## src/rtl/uart_pkg.sv

```systemverilog
// Shared definitions for the UART transmit path: drain FSM states, default
// data width and a constant-evaluable ceiling log2.
package uart_pkg;

  localparam int unsigned L_DEFAULT = 8;

  typedef enum logic [2:0] {
    IDLE  = 3'b000,
    LOAD  = 3'b001,
    START = 3'b010,
    WAIT  = 3'b011,
    GAP   = 3'b100
  } state_t;

  function automatic int unsigned clog2(input int unsigned value);
    int unsigned result;
    int unsigned rem;
    result = 0;
    rem    = (value > 0) ? value - 1 : 0;
    while (rem > 0) begin
      result = result + 1;
      rem    = rem >> 1;
    end
    return result;
  endfunction

endpackage

```

## src/rtl/uart_sync_fifo.sv

```systemverilog
// Single-clock show-ahead FIFO; one extra pointer bit separates full from empty.
module uart_sync_fifo
  import uart_pkg::*;
#(
  parameter  int unsigned L     = L_DEFAULT,
  parameter  int unsigned DEPTH = 16,
  localparam int unsigned AW    = clog2(DEPTH)
) (
  input  logic          clk,
  input  logic          rst,
  input  logic          wr,
  input  logic [L-1:0]  wr_data,
  input  logic          rd,
  output logic [L-1:0]  rd_data,
  output logic          full,
  output logic          empty,
  output logic [AW:0]   count
);

  logic [L-1:0] mem [DEPTH];
  logic [AW:0]  wptr;
  logic [AW:0]  rptr;
  logic         do_wr;
  logic         do_rd;

  // full/empty come from the registered pointers, so a same-cycle pop never frees room for a write
  assign do_wr = wr && !full;
  assign do_rd = rd && !empty;

  always_ff @(posedge clk or posedge rst) begin
    if (rst) begin
      wptr <= '0;
      rptr <= '0;
    end else begin
      if (do_wr) wptr <= wptr + 1'b1;
      if (do_rd) rptr <= rptr + 1'b1;
    end
  end

  // NOTE: storage has no reset; clearing the pointers is what discards the contents.
  always_ff @(posedge clk) begin
    if (do_wr) mem[wptr[AW-1:0]] <= wr_data;
  end

  assign rd_data = mem[rptr[AW-1:0]];
  assign empty   = (wptr == rptr);
  assign full    = (wptr[AW] != rptr[AW]) && (wptr[AW-1:0] == rptr[AW-1:0]);
  assign count   = wptr - rptr;

endmodule

```

## src/rtl/uart_tx_feeder.sv

```systemverilog
// Byte queue in front of the UART transmitter: buffers producer writes and
// drains them one frame at a time over the i_we/o_busy handshake.
module uart_tx_feeder
  import uart_pkg::*;
#(
  parameter  int unsigned L     = L_DEFAULT,
  parameter  int unsigned DEPTH = 16,
  parameter  int unsigned TO    = 1024,
  localparam int unsigned CW    = clog2(DEPTH) + 1
) (
  input  logic          i_clk,
  input  logic          i_rst,
  input  logic          i_wr,
  input  logic [L-1:0]  i_wr_data,
  output logic          o_full,
  output logic          o_empty,
  output logic [CW-1:0] o_count,
  output logic          o_overflow,
  input  logic          i_tx_busy,
  output logic          o_tx_we,
  output logic [L-1:0]  o_tx_data,
  output logic          o_active
);

  localparam int unsigned    WW      = clog2(TO) + 1;
  localparam logic [WW-1:0]  WD_LAST = WW'(TO - 1);

  state_t        state;
  logic [WW-1:0] wd_cnt;
  logic [L-1:0]  head;
  logic          pop;

  // The head leaves the queue only once the transmitter has visibly taken it.
  assign pop = (state == START) && i_tx_busy;

  uart_sync_fifo #(
    .L     (L),
    .DEPTH (DEPTH)
  ) u_fifo (
    .clk     (i_clk),
    .rst     (i_rst),
    .wr      (i_wr),
    .wr_data (i_wr_data),
    .rd      (pop),
    .rd_data (head),
    .full    (o_full),
    .empty   (o_empty),
    .count   (o_count)
  );

  // NOTE: all state here uses non-blocking assignments so every branch sees pre-edge values.
  always_ff @(posedge i_clk or posedge i_rst) begin
    if (i_rst) begin
      state     <= IDLE;
      o_tx_we   <= 1'b0;
      o_tx_data <= '0;
      wd_cnt    <= '0;
    end else begin
      case (state)
        IDLE: begin
          o_tx_we <= 1'b0;
          if (!o_empty) state <= LOAD;
        end
        LOAD: begin
          o_tx_data <= head;
          o_tx_we   <= 1'b1;
          wd_cnt    <= '0;
          state     <= START;
        end
        START: begin
          if (i_tx_busy) begin
            state <= WAIT;
          end else if (wd_cnt == WD_LAST) begin
            // Transmitter never answered: keep the byte queued and retry from IDLE.
            o_tx_we <= 1'b0;
            state   <= IDLE;
          end else begin
            wd_cnt <= wd_cnt + 1'b1;
          end
        end
        WAIT: begin
          if (!i_tx_busy) begin
            o_tx_we <= 1'b0;
            state   <= GAP;
          end
        end
        GAP: begin
          state <= IDLE;
        end
        default: begin
          o_tx_we <= 1'b0;
          state   <= IDLE;
        end
      endcase
    end
  end

  always_ff @(posedge i_clk or posedge i_rst) begin
    if (i_rst) o_overflow <= 1'b0;
    else       o_overflow <= i_wr && o_full;
  end

  assign o_active = (state != IDLE);

endmodule

```

## config.mk

```make
export PLATFORM = asap7
export DESIGN_NAME = uart_tx_feeder
export DESIGN_NICKNAME = d
export VERILOG_FILES = /design/src/rtl/uart_pkg.sv /design/src/rtl/uart_sync_fifo.sv /design/src/rtl/uart_tx_feeder.sv
export SDC_FILE = /design/constraint.sdc
export NUM_CORES = 1
export LEC_CHECK = 0
export ABC_AREA = 1
export CORE_UTILIZATION = 30
export CORNER = WC
export DETAILED_ROUTE_END_ITERATION = 8
export DONT_BUFFER_PORTS = 1
export PLACE_DENSITY = 0.53
export SETUP_SLACK_MARGIN = 2.0
export SLEW_MARGIN = 20
export SYNTH_ARGS = -nofsm -noshare
export SYNTH_HDL_FRONTEND = slang
export SYNTH_SLANG_ARGS = --single-unit
```

## constraint.sdc

```tcl
# times in ps, capacitances in fF
create_clock -name i_clk -period 1225 [get_ports i_clk]
set_input_delay 122.5 -clock i_clk [delete_from_list [all_inputs] [get_ports i_clk]]
set_output_delay 122.5 -clock i_clk [all_outputs]
set_load 0.5 [all_outputs]
```

==> results of run 1 <==
-- worst register-to-register path: cells and delay by family (launching register included) --
kind	cells	stage delay [ps]
buffers and inverters	2	238
DFF	1	148
xor gates and xnor gates	1	74
and+or+nand+nor	5	241
AOI/OAI and AO/OA	1	60
-- cells in the final DEF, fill, tap and decap left out, drive strengths merged --
cell / n
NAND2: 164
OR3: 48
OAI21: 113
INV: 173
AO31: 1
DFFASRHQN: 34
AO22: 1
DFFHQN: 128
AOI221: 8
AOI21: 47
OA21: 10
TIEHI: 34
AO21: 119
BUF: 52
NAND3: 97
XOR2: 10
AND2: 13
NOR2: 43
AND3: 9
FA: 2
AOI22: 16
XNOR2: 7
-- state kept, by name, indices dropped and copies added, names as in the netlist --
name and flops:
o_tx_we 1, o_tx_data 8, u_fifo.mem 128, o_overflow 1, state 3, u_fifo.wptr 5
u_fifo.rptr 5, wd_cnt 11
-- metal layers --
layer	share of wire [%]	GRT usage (%)
M7	0	0
M6	0	0
M5	1.7	1.72
M4	5.9	1.84
M3	49	13.6
M2	44	17.1
-- cell usage after synthesis --
cell,instances
INVx2,4
AO22x1,1
FAx1,2
NOR2x1,34
AND2x2,13
NAND2x1,113
TIEHIx1,1
NOR2x2,9
OAI21x1,113
AND3x1,9
XNOR2x2,7
NAND2x2,51
AOI221x1,8
OA21x2,10
AOI21x1,47
BUFx4,4
BUFx2,42
NAND3x1,85
DFFASRHQNx1,34
OR3x1,48
BUFx12f,7
INVx1,159
BUFx4f,3
DFFHQNx1,128
BUFx6f,4
AO21x1,119
XOR2x2,10
AO31x2,1
AOI22x1,16
BUFx3,13
NAND3x2,12
INVx4,1
-- cells by family after synthesis --
logic type / after synthesis
and+or+nand+nor: 374
AOI/OAI and AO/OA: 315
buffers and inverters: 237
DFF: 162
xor gates and xnor gates: 17
adders and majority gates: 2
other: 1
-- stage by stage --
stage | hold WS [ps] | setup WS (ps) | power, mW | util [%] | instance area (um^2)
after floorplan | 90.7 | 700 | 0.640 | - | 149
final | 14.6 | 453 | 0.827 | 32.4 | 156
after global placement | 93.6 | 467 | 0.681 | 30.6 | 148
after detailed placement | 93.9 | 458 | 0.682 | 30.6 | 148
after global routing | 8.42 | 413 | 0.860 | 32.4 | 156
after CTS | 1.53 | 441 | 0.829 | 32.1 | 155
-- area by class of cell --
| class | instances | area, um^2 |
|---|---|---|
| Timing Repair Buffer | 29 | 2.89 |
| Tap cell | 162 | 4.72 |
| Fill cell | 2226 | 327 |
| Multi-Input combinational cell | 708 | 82.4 |
| Inverter | 164 | 7.33 |
| Tie cell | 34 | 1.49 |
| Sequential cell | 162 | 50.2 |
| Clock buffer | 23 | 6.50 |
| Clock inverter | 9 | 0.802 |
-- power breakdown --
part           switching, mW  internal [mW]
logic                  0.266          0.156
clock network         0.0558         0.0914
registers             0.0339          0.223
total                  0.355          0.470
-- path summary, 6_finish.rpt --
kind	end	slack, ps
min in group asynchronous	o_tx_we	18
max in group asynchronous	wd_cnt[7]	1075
max	u_fifo.mem[15][3]	453
min	u_fifo.mem[12][0]	15
max reg2reg	u_fifo.mem[15][3]	453
min reg2reg	u_fifo.mem[13][6]	94
==> impl_metrics.env, run 1 <==
export IMPL_io_buffer_count=0
export IMPL_ys_ff_latch=162
export IMPL_stdcell_count=1291
export IMPL_cts_hold_buf=0
export IMPL_diodes=0
export IMPL_setup_tns_ps=0
export IMPL_grt_pass1_wl_um=4970
export IMPL_cts_buffers=17
export IMPL_endpoint_kind="flip-flop"
export IMPL_wire_per_inst_um=2.59
export IMPL_finalClockSkew_ps=11.9
export IMPL_grtUsageTotal_pct=7.02
export IMPL_crit_start="u_fifo.rptr[0]"
export IMPL_fin_crit_sh_pct=63.0
export IMPL_wl_m3_um=1630
export IMPL_rr_startpoint="u_fifo.rptr[0]"
export IMPL_io_pins=30
export IMPL_die_h_um=24.2
export IMPL_synth_area_um2=147
export IMPL_min_delay_start="i_wr_data[0]"
export IMPL_die_width_um=24.2
export IMPL_critical_path_buf_inv_count=2
export IMPL_clock_path_buffers=2
export IMPL_core_region_area_um2=483
export IMPL_cpMaxStageDelayCell="DFFASRHQNx1"
export IMPL_cts_setup_buffers=0
export IMPL_cp_depth=9
export IMPL_dpl_cell_count=1251
export IMPL_viasPerCell=7.24
export IMPL_yosys_warnings=1
export IMPL_synth_area_leaders="DFFHQNx1 (25%), NAND3x1 (9.3%), OAI21x1 (8.9%)"
export IMPL_crit_required_ps=1331
export IMPL_num_vias=9341
export IMPL_wl_m4_um=197
export IMPL_status="finished, final reports clean"
export IMPL_ctsResizeCount=0
export IMPL_power_leakage_nw=1490
export IMPL_cts_tree="built"
export IMPL_max_slew_margin_pct=26.0
export IMPL_drt_iter0_drc=152
export IMPL_cts_htree_levels=4
export IMPL_cp_max_fo=43
export IMPL_start_util_pct=30.5
export IMPL_worstHoldPathType="in2reg"
export IMPL_path_class="reg2reg"
export IMPL_gp_congestion=0.572
export IMPL_peakVddDrop_v=0.00212
export IMPL_ant_nets=0
export IMPL_cts_sinks=162
export IMPL_grt_max_degree=44
export IMPL_fin_crit_ps=772
export IMPL_dpl_hpwl_um=2320
export IMPL_overflow=0
export IMPL_arrival_ps=878
export IMPL_reg2reg_depth=9
export IMPL_cts_root_buffer="BUFx8"
export IMPL_grt_pass1_vias=8141
export IMPL_synth_compound_area_share_pct=23.4
export IMPL_synth_comb_area_leader="simple AND/OR/NAND/NOR gates"
export IMPL_synth_cells=1108
export IMPL_clk_pin_slew_ps=20
export IMPL_yosysTopAreaCell="DFFHQNx1"
export IMPL_rows=81
export IMPL_syn_area_per_cell_um2=0.133
export IMPL_layout_drive_gt1_share_pct=16.2
export IMPL_synth_top_area_share_pct=25.3
export IMPL_design_die_area_um2=584
export IMPL_fmax_mhz=1300
export IMPL_nets=1130
export IMPL_hold_violations=0
export IMPL_min_path_cells=2
export IMPL_synth_distinct_cells=32
export IMPL_firstDrtPassIters=4
export IMPL_setup_viol=0
export IMPL_drt_wl_total_um=3350
export IMPL_slew_violations=0
export IMPL_path_cells="XOR2x2, NOR2x2, NAND2x2, OAI21x1, BUFx3, NOR2x2, BUFx2, NAND3x1, NAND2x2"
export IMPL_tightest_slew_ps=237
export IMPL_grt_setup_unrepaired="no"
export IMPL_powerDensity_nw_per_um2=5290
export IMPL_ys_seq_area_share_pct=34.1
export IMPL_cp_top_family="buffers and inverters"
export IMPL_max_cap_violations=0
export IMPL_synth_simple_area_share_pct=30.5
export IMPL_drc=0
export IMPL_synthXorXnorAreaFrac_pct=1.85
export IMPL_syn_to_final_growth_pct=6.14
export IMPL_synthAdderAreaFrac_pct=0.277
export IMPL_worstSkewPairLatency_ps=119
export IMPL_cpPeakStageDelay_ps=148
export IMPL_crit_path_start_kind="flip-flop"
export IMPL_wl_m2_um=1460
Note: power is estimated with default switching activity, not from simulation.
==> inputs of run 2 (changes only) <==
--- a/config.mk
+++ b/config.mk
@@ -5,12 +5,12 @@
 export SDC_FILE = /design/constraint.sdc
 export NUM_CORES = 1
 export LEC_CHECK = 0
-export ABC_AREA = 1
+export ABC_AREA = 0
 export CORE_UTILIZATION = 30
 export CORNER = WC
 export DETAILED_ROUTE_END_ITERATION = 8
 export DONT_BUFFER_PORTS = 1
-export PLACE_DENSITY = 0.53
+export PLACE_DENSITY = 0.55
 export SETUP_SLACK_MARGIN = 2.0
 export SLEW_MARGIN = 20
 export SYNTH_ARGS = -nofsm -noshare
==> constraint.sdc (replaced) <==
# times in ps, capacitances in fF
create_clock -name i_clk -period 700 [get_ports i_clk]
set_input_delay 70 -clock i_clk [delete_from_list [all_inputs] [get_ports i_clk]]
set_output_delay 70 -clock i_clk [all_outputs]
set_load 0.5 [all_outputs]
==> run 2 against run 1 <==
Global-route usage fell by 0.90 points. Critical path type is now reg2out. Clock skew shrank 4.3 ps. Largest power group unchanged. Routed wire length decreased by 28%. Die area shrank 19%. Design area is 22% lower. Worst setup slack worse by 400 ps. Sequential power rose by 86%. Critical endpoint is now o_count[4]. Worst hold slack worse by 2.9 ps. Critical path depth is 2 lower. Flip-flop and latch count did not move.
==> impl_metrics.env, run 2 <==
export IMPL_status="finished, final reports clean"
export IMPL_cts_sinks=162
export IMPL_ys_ff_latch=162
export IMPL_die_h_um=21.7
export IMPL_wire_per_inst_um=2.39
export IMPL_grt_setup_unrepaired="no"
export IMPL_power_frac_seq_pct=39.4
export IMPL_ys_seq_area_share_pct=43.2
export IMPL_synth_top_area_share_pct=32.1
export IMPL_rr_endpoint="u_fifo.mem[10][7]"
export IMPL_r2r_slack_ps=121
export IMPL_yosysTopAreaCell="DFFHQNx1"
export IMPL_fmax_mhz=1550
export IMPL_ctsResizeCount=0
export IMPL_crit_path_start_kind="flip-flop"
export IMPL_worst_hold_slack_ps=11.8
export IMPL_tightest_slew_ps=248
export IMPL_synth_cells=833
export IMPL_endpoint_kind="primary output"
export IMPL_min_path_cells=3
export IMPL_setup_viol=0
export IMPL_path_class="reg2out"
export IMPL_cts_buffers=17
export IMPL_ys_flop_type="DFFHQNx1"
export IMPL_layout_drive_gt1_share_pct=24.1
export IMPL_combPwrFrac_pct=43.8
export IMPL_largest_reg_flops=128
export IMPL_num_vias=7297
export IMPL_overflow=0
export IMPL_ant_nets=0
export IMPL_cts_htree_levels=4
export IMPL_swShare_pct=33.3
export IMPL_diodes=0
export IMPL_fin_crit_ps=646
export IMPL_crit_required_ps=630
export IMPL_io_buffer_count=0
export IMPL_grt_pass1_vias=6212
export IMPL_synth_distinct_cells=40
export IMPL_finalClockSkew_ps=7.54
export IMPL_drc=0
export IMPL_firstDrtPassIters=4
export IMPL_synth_most_common_cell="AO21x1"
export IMPL_dpl_hpwl_um=1490
export IMPL_layout_common_cells="AO21x1 (172), DFFHQNx1 (128), NOR2x1 (120), AND2x2 (74), INVx1 (35)"
export IMPL_switching_power_mw=0.406
export IMPL_cts_root_buffer="BUFx4"
export IMPL_max_cap_violations=0
export IMPL_layout_commonest_cell="AO21x1"
export IMPL_rr_startpoint="u_fifo.wptr[3]"
export IMPL_hold_end="o_overflow"
export IMPL_arrival_ps=576
export IMPL_clk_pin_slew_ps=24
export IMPL_max_slew_margin_pct=22.5
export IMPL_intPower_mw=0.811
export IMPL_grt_max_degree=67
export IMPL_start_util_pct=30.4
export IMPL_synth_area_leaders="DFFHQNx1 (32%), AO21x1 (13%), DFFASRHQNx1 (11%)"
export IMPL_grt_pass1_wl_um=3600
export IMPL_peakVddDrop_v=0.00227
export IMPL_power_leakage_nw=1250
export IMPL_setup_tns_ps=0
export IMPL_viasPerCell=7.27
export IMPL_hold_violations=0
export IMPL_nets=861
export IMPL_fin_crit_sh_pct=92.3
export IMPL_synth_common_cells="AO21x1 (172), DFFHQNx1 (128), NOR2x1 (120)"
export IMPL_synth_area_um2=116
export IMPL_cp_max_fo=65
export IMPL_reg2reg_depth=7
export IMPL_clock_path_buffers=2
export IMPL_design_die_area_um2=470
export IMPL_worstHoldPathType="in2reg"
export IMPL_gp_congestion=0.540
export IMPL_cts_tree="built"
export IMPL_worstSkewPairLatency_ps=128
export IMPL_die_width_um=21.7
export IMPL_rows=72
export IMPL_powerDensity_nw_per_um2=9940
export IMPL_async_reset_ff_share_pct=21.0
export IMPL_slew_violations=0
export IMPL_yosys_warnings=1
export IMPL_drt_iter0_drc=153
export IMPL_syn_area_per_cell_um2=0.140
export IMPL_syn_to_final_growth_pct=5.43
export IMPL_cts_setup_buffers=0
export IMPL_min_delay_start="i_wr"
export IMPL_grtUsageTotal_pct=6.12
export IMPL_core_region_area_um2=382
export IMPL_pwr_share_clk_pct=16.8
export IMPL_io_pins=30
export IMPL_drt_wl_total_um=2400
==> run 2: critical path, stage by stage (launching register included) <==
cell and delay [ps]:
DFFASRHQNx1 94, BUFx5 87, INVx3 25, AND2x2 38, FAx1 54, MAJx2 53, MAJx2 35, XNOR2x2 55
==> run 2: worst max-delay path by stage <==
stage,from,slack (ps),end
floorplan,u_fifo.rptr[0],182,o_count[4]
detailed placement,u_fifo.wptr[3],132,u_fifo.wptr[4]
CTS,u_fifo.rptr[0],41,o_count[4]
global route,u_fifo.rptr[0],29,o_count[4]
global placement,u_fifo.wptr[3],142,u_fifo.wptr[4]
finish,u_fifo.rptr[0],54,o_count[4]
==> run 2: cell families (layout without fill, tap and decap cells) <==
logic type | count (synthesis) | in the layout | share of synthesized area (%)
flops | 162 | 162 | 43.2
xor+xnor | 15 | 15 | 2.08
simple gates | 277 | 277 | 22.6
compound gates | 270 | 270 | 23.4
other cells | 1 | 34 | 0.0376
buf+inv | 104 | 98 | 8.19
fa+ha+maj | 4 | 4 | 0.577
==> run 2: timing repair <==
item,CTS,global route
endpoints found under the hold margin,172,36
endpoints found under the setup margin,0,0
hold buffers,14,4
==> run 2: final cells by class <==
class | count | area, um^2
Clock inverter | 7 | 1.09
Tie cell | 34 | 1.49
Multi-Input combinational cell | 566 | 56.5
Timing Repair Buffer | 29 | 2.52
Tap cell | 144 | 4.20
Inverter | 37 | 1.66
Fill cell | 1717 | 259
Sequential cell | 162 | 50.2
Clock buffer | 25 | 4.91
==> run 2: power groups by stage <==
stage                     sequential [mW]  clock (mW)  combinational [mW]
final                               0.480       0.205               0.534
after global routing                0.487       0.215               0.564
after CTS                           0.480       0.207               0.535
after detailed placement            0.487           0               0.529
after global placement              0.487           0               0.526
after floorplan                     0.474           0               0.500
==> run 2: routing by layer <==
| metal | GRT usage, % | up-vias | wire (um) |
|---|---|---|---|
| M7 | 0 | - | 0 |
| M1 | - | 2830 | - |
| M6 | 0 | 0 | 0 |
| M5 | 0.939 | 0 | 25 |
| M4 | 1.93 | 31 | 144 |
| M2 | 15.8 | 4159 | 1110 |
| M3 | 11.3 | 277 | 1120 |
==> run 2: metrics by stage <==
stage | setup WS, ps | util, % | area (um^2) | total power, mW | cells
2_1_floorplan | 182 | - | 118 | 0.974 | 866
3_3_place_gp | 142 | 30.0 | 115 | 1.01 | 950
3_5_place_dp | 132 | 30.0 | 115 | 1.02 | 950
4_1_cts | 40.6 | 31.9 | 122 | 1.22 | 996
5_1_grt | 28.8 | 32.1 | 123 | 1.27 | 1004
6_report | 54.0 | 32.1 | 123 | 1.22 | 1004
==> inputs of run 3 (changes only) <==
--- a/config.mk
+++ b/config.mk
@@ -10,7 +10,7 @@
 export CORNER = WC
 export DETAILED_ROUTE_END_ITERATION = 8
 export DONT_BUFFER_PORTS = 1
-export PLACE_DENSITY = 0.55
+export PLACE_DENSITY = 0.53
 export SETUP_SLACK_MARGIN = 2.0
 export SLEW_MARGIN = 20
 export SYNTH_ARGS = -nofsm -noshare
==> constraint.sdc (replaced) <==
# times in ps, capacitances in fF
create_clock -name i_clk -period 780 [get_ports i_clk]
set_input_delay 78 -clock i_clk [delete_from_list [all_inputs] [get_ports i_clk]]
set_output_delay 78 -clock i_clk [all_outputs]
set_load 0.5 [all_outputs]
==> run 3 against run 2 <==
Power is 10% lower. Cell count up 0.50%. Global-route usage rose by 0.26 points. Clock-buffer cell count stayed put. Non-clock buffer count up 5. Sequential power down 9.8%. Critical path type unchanged. Critical endpoint unchanged.
==> impl_metrics.env, run 3 (synthesized netlist as in run 2, its figures left out) <==
export IMPL_diodes=0
export IMPL_finalClockSkew_ps=8.88
export IMPL_drt_iter0_drc=169
export IMPL_setup_viol=0
export IMPL_ant_nets=0
export IMPL_layout_common_cells="AO21x1 (172), DFFHQNx1 (128), NOR2x1 (120), AND2x2 (74), INVx1 (35)"
export IMPL_worstHoldPathType="in2async"
export IMPL_setup_tns_ps=0
export IMPL_core_region_area_um2=382
export IMPL_grtUsageTotal_pct=6.38
export IMPL_start_util_pct=30.4
export IMPL_viasPerCell=7.41
export IMPL_design_die_area_um2=470
export IMPL_num_vias=7477
export IMPL_grt_pass1_vias=6569
export IMPL_worst_hold_slack_ps=10.3
export IMPL_cp_max_fo=38
export IMPL_io_buffer_count=0
export IMPL_nets=866
export IMPL_grt_pass1_wl_um=3730
export IMPL_path_cells="INVx3, AND2x2, FAx1, MAJx2, MAJx2, XNOR2x2"
export IMPL_cts_setup_buffers=0
export IMPL_ctsResizeCount=0
export IMPL_path_common_cell="MAJx2"
export IMPL_max_slew_margin_pct=24.6
export IMPL_path_class="reg2out"
export IMPL_drt_wl_total_um=2490
export IMPL_clock_path_buffers=2
export IMPL_cts_tree="built"
export IMPL_largest_reg_flops=128
export IMPL_drc=0
export IMPL_stdcell_count=1009
export IMPL_die_width_um=21.7
export IMPL_rows=72
export IMPL_gp_congestion=0.544
export IMPL_cpMaxStageDelayCell="DFFASRHQNx1"
export IMPL_firstDrtPassIters=4
export IMPL_layout_commonest_cell="AO21x1"
export IMPL_fin_crit_ps=668
export IMPL_max_cap_violations=0
export IMPL_powerDensity_nw_per_um2=8910
export IMPL_arrival_ps=590
export IMPL_cts_htree_levels=4
export IMPL_crit_required_ps=702
export IMPL_grt_setup_unrepaired="no"
export IMPL_dpl_cell_count=953
export IMPL_status="finished, final reports clean"
export IMPL_layout_drive_gt1_share_pct=24.5
export IMPL_die_h_um=21.7
export IMPL_peakVddDrop_v=0.00178
export IMPL_pwr_share_clk_pct=16.2
export IMPL_intPower_mw=0.725
export IMPL_clk_pin_slew_ps=25
export IMPL_power_leakage_nw=1260
export IMPL_cp_top_family="adder cells"
export IMPL_critical_path_buf_inv_count=1
export IMPL_crit_path_start_kind="flip-flop"
export IMPL_wire_per_inst_um=2.47
export IMPL_cts_buffers=17
export IMPL_syn_to_final_growth_pct=5.77
export IMPL_dpl_hpwl_um=1550
export IMPL_worstSkewPairLatency_ps=127
export IMPL_cts_root_buffer="BUFx4"
export IMPL_switching_power_mw=0.369
export IMPL_swShare_pct=33.7
export IMPL_fmax_mhz=1500
export IMPL_hold_violations=0
export IMPL_cts_sinks=162
export IMPL_p_total_mw=1.10
export IMPL_tightest_slew_ps=241
export IMPL_cpPeakStageDelay_ps=122
export IMPL_slew_violations=0
export IMPL_io_pins=30
export IMPL_overflow=0
export IMPL_endpoint_kind="primary output"
export IMPL_fin_crit_sh_pct=85.7
export IMPL_power_frac_seq_pct=39.5
export IMPL_combPwrFrac_pct=44.3
export IMPL_grt_max_degree=43
run 3: changes by cell type in the layout (fill, tap and decap cells not counted), sizes merged:
cell | previous run | this run
BUF | 54 | 59
run 3: area by class of cell:
cell class              count  area, um^2
clock buffers              25        4.67
clock inverters             7        1.12
fillers                  1726         259
inverters                  37        1.66
multi-input cells         566        56.5
flip-flops and latches    162        50.2
well taps                 144        4.20
tie cells                  34        1.49
repair buffers             34        3.13
run 3: path summary, 6_finish.rpt:
path	depth (start not counted)	slack, ps	start	to
max in group asynchronous	5	695	i_rst	wd_cnt[2]
worst min register to register	1	87	wd_cnt[4]	wd_cnt[4]
worst min-delay path	4	10	i_rst	u_fifo.rptr[3]
worst max register to register	7	194	u_fifo.wptr[2]	u_fifo.mem[2][7]
min in group i_clk	3	18	i_wr	o_overflow
worst max-delay path	6	112	u_fifo.rptr[0]	o_count[4]
run 3: worst register-to-register path, stage delays in order, from the launching register on:
cell         delay, ps
DFFASRHQNx1        153
XOR2x2              71
OR5x2              143
AND3x1              68
BUFx6f              42
BUFx4f              42
NOR2x1              20
AO21x1              25
run 3: metal layers:
metal  wire [um]  global-route usage, %  part of all wire [%]
M7             0                      0                     0
M6             0                      0                     0
M5            39                   1.24                   1.6
M4           145                   1.83                   5.8
M3          1140                   12.0                    46
M2          1170                   16.2                    47
run 3: metrics by stage:
stage	cell area [um^2]	utilization (%)	setup slack [ps]
2_1_floorplan	118	-	254
3_3_place_gp	115	30.0	207
3_5_place_dp	115	30.1	202
4_1_cts	122	31.9	102
5_1_grt	123	32.2	82.5
6_report	123	32.2	112
run 3: power groups by stage:
stage	combinational, mW	clock [mW]	sequential [mW]
after floorplan	0.449	0	0.425
after global placement	0.471	0	0.440
after detailed placement	0.475	0	0.438
after CTS	0.481	0.179	0.433
after global routing	0.512	0.186	0.440
final	0.486	0.177	0.433
run 3: what timing repair did:
action / in CTS / in global routing
endpoints found under the setup margin: 0 / 0
hold buffers: 16 / 2
endpoints found under the hold margin: 161 / 2
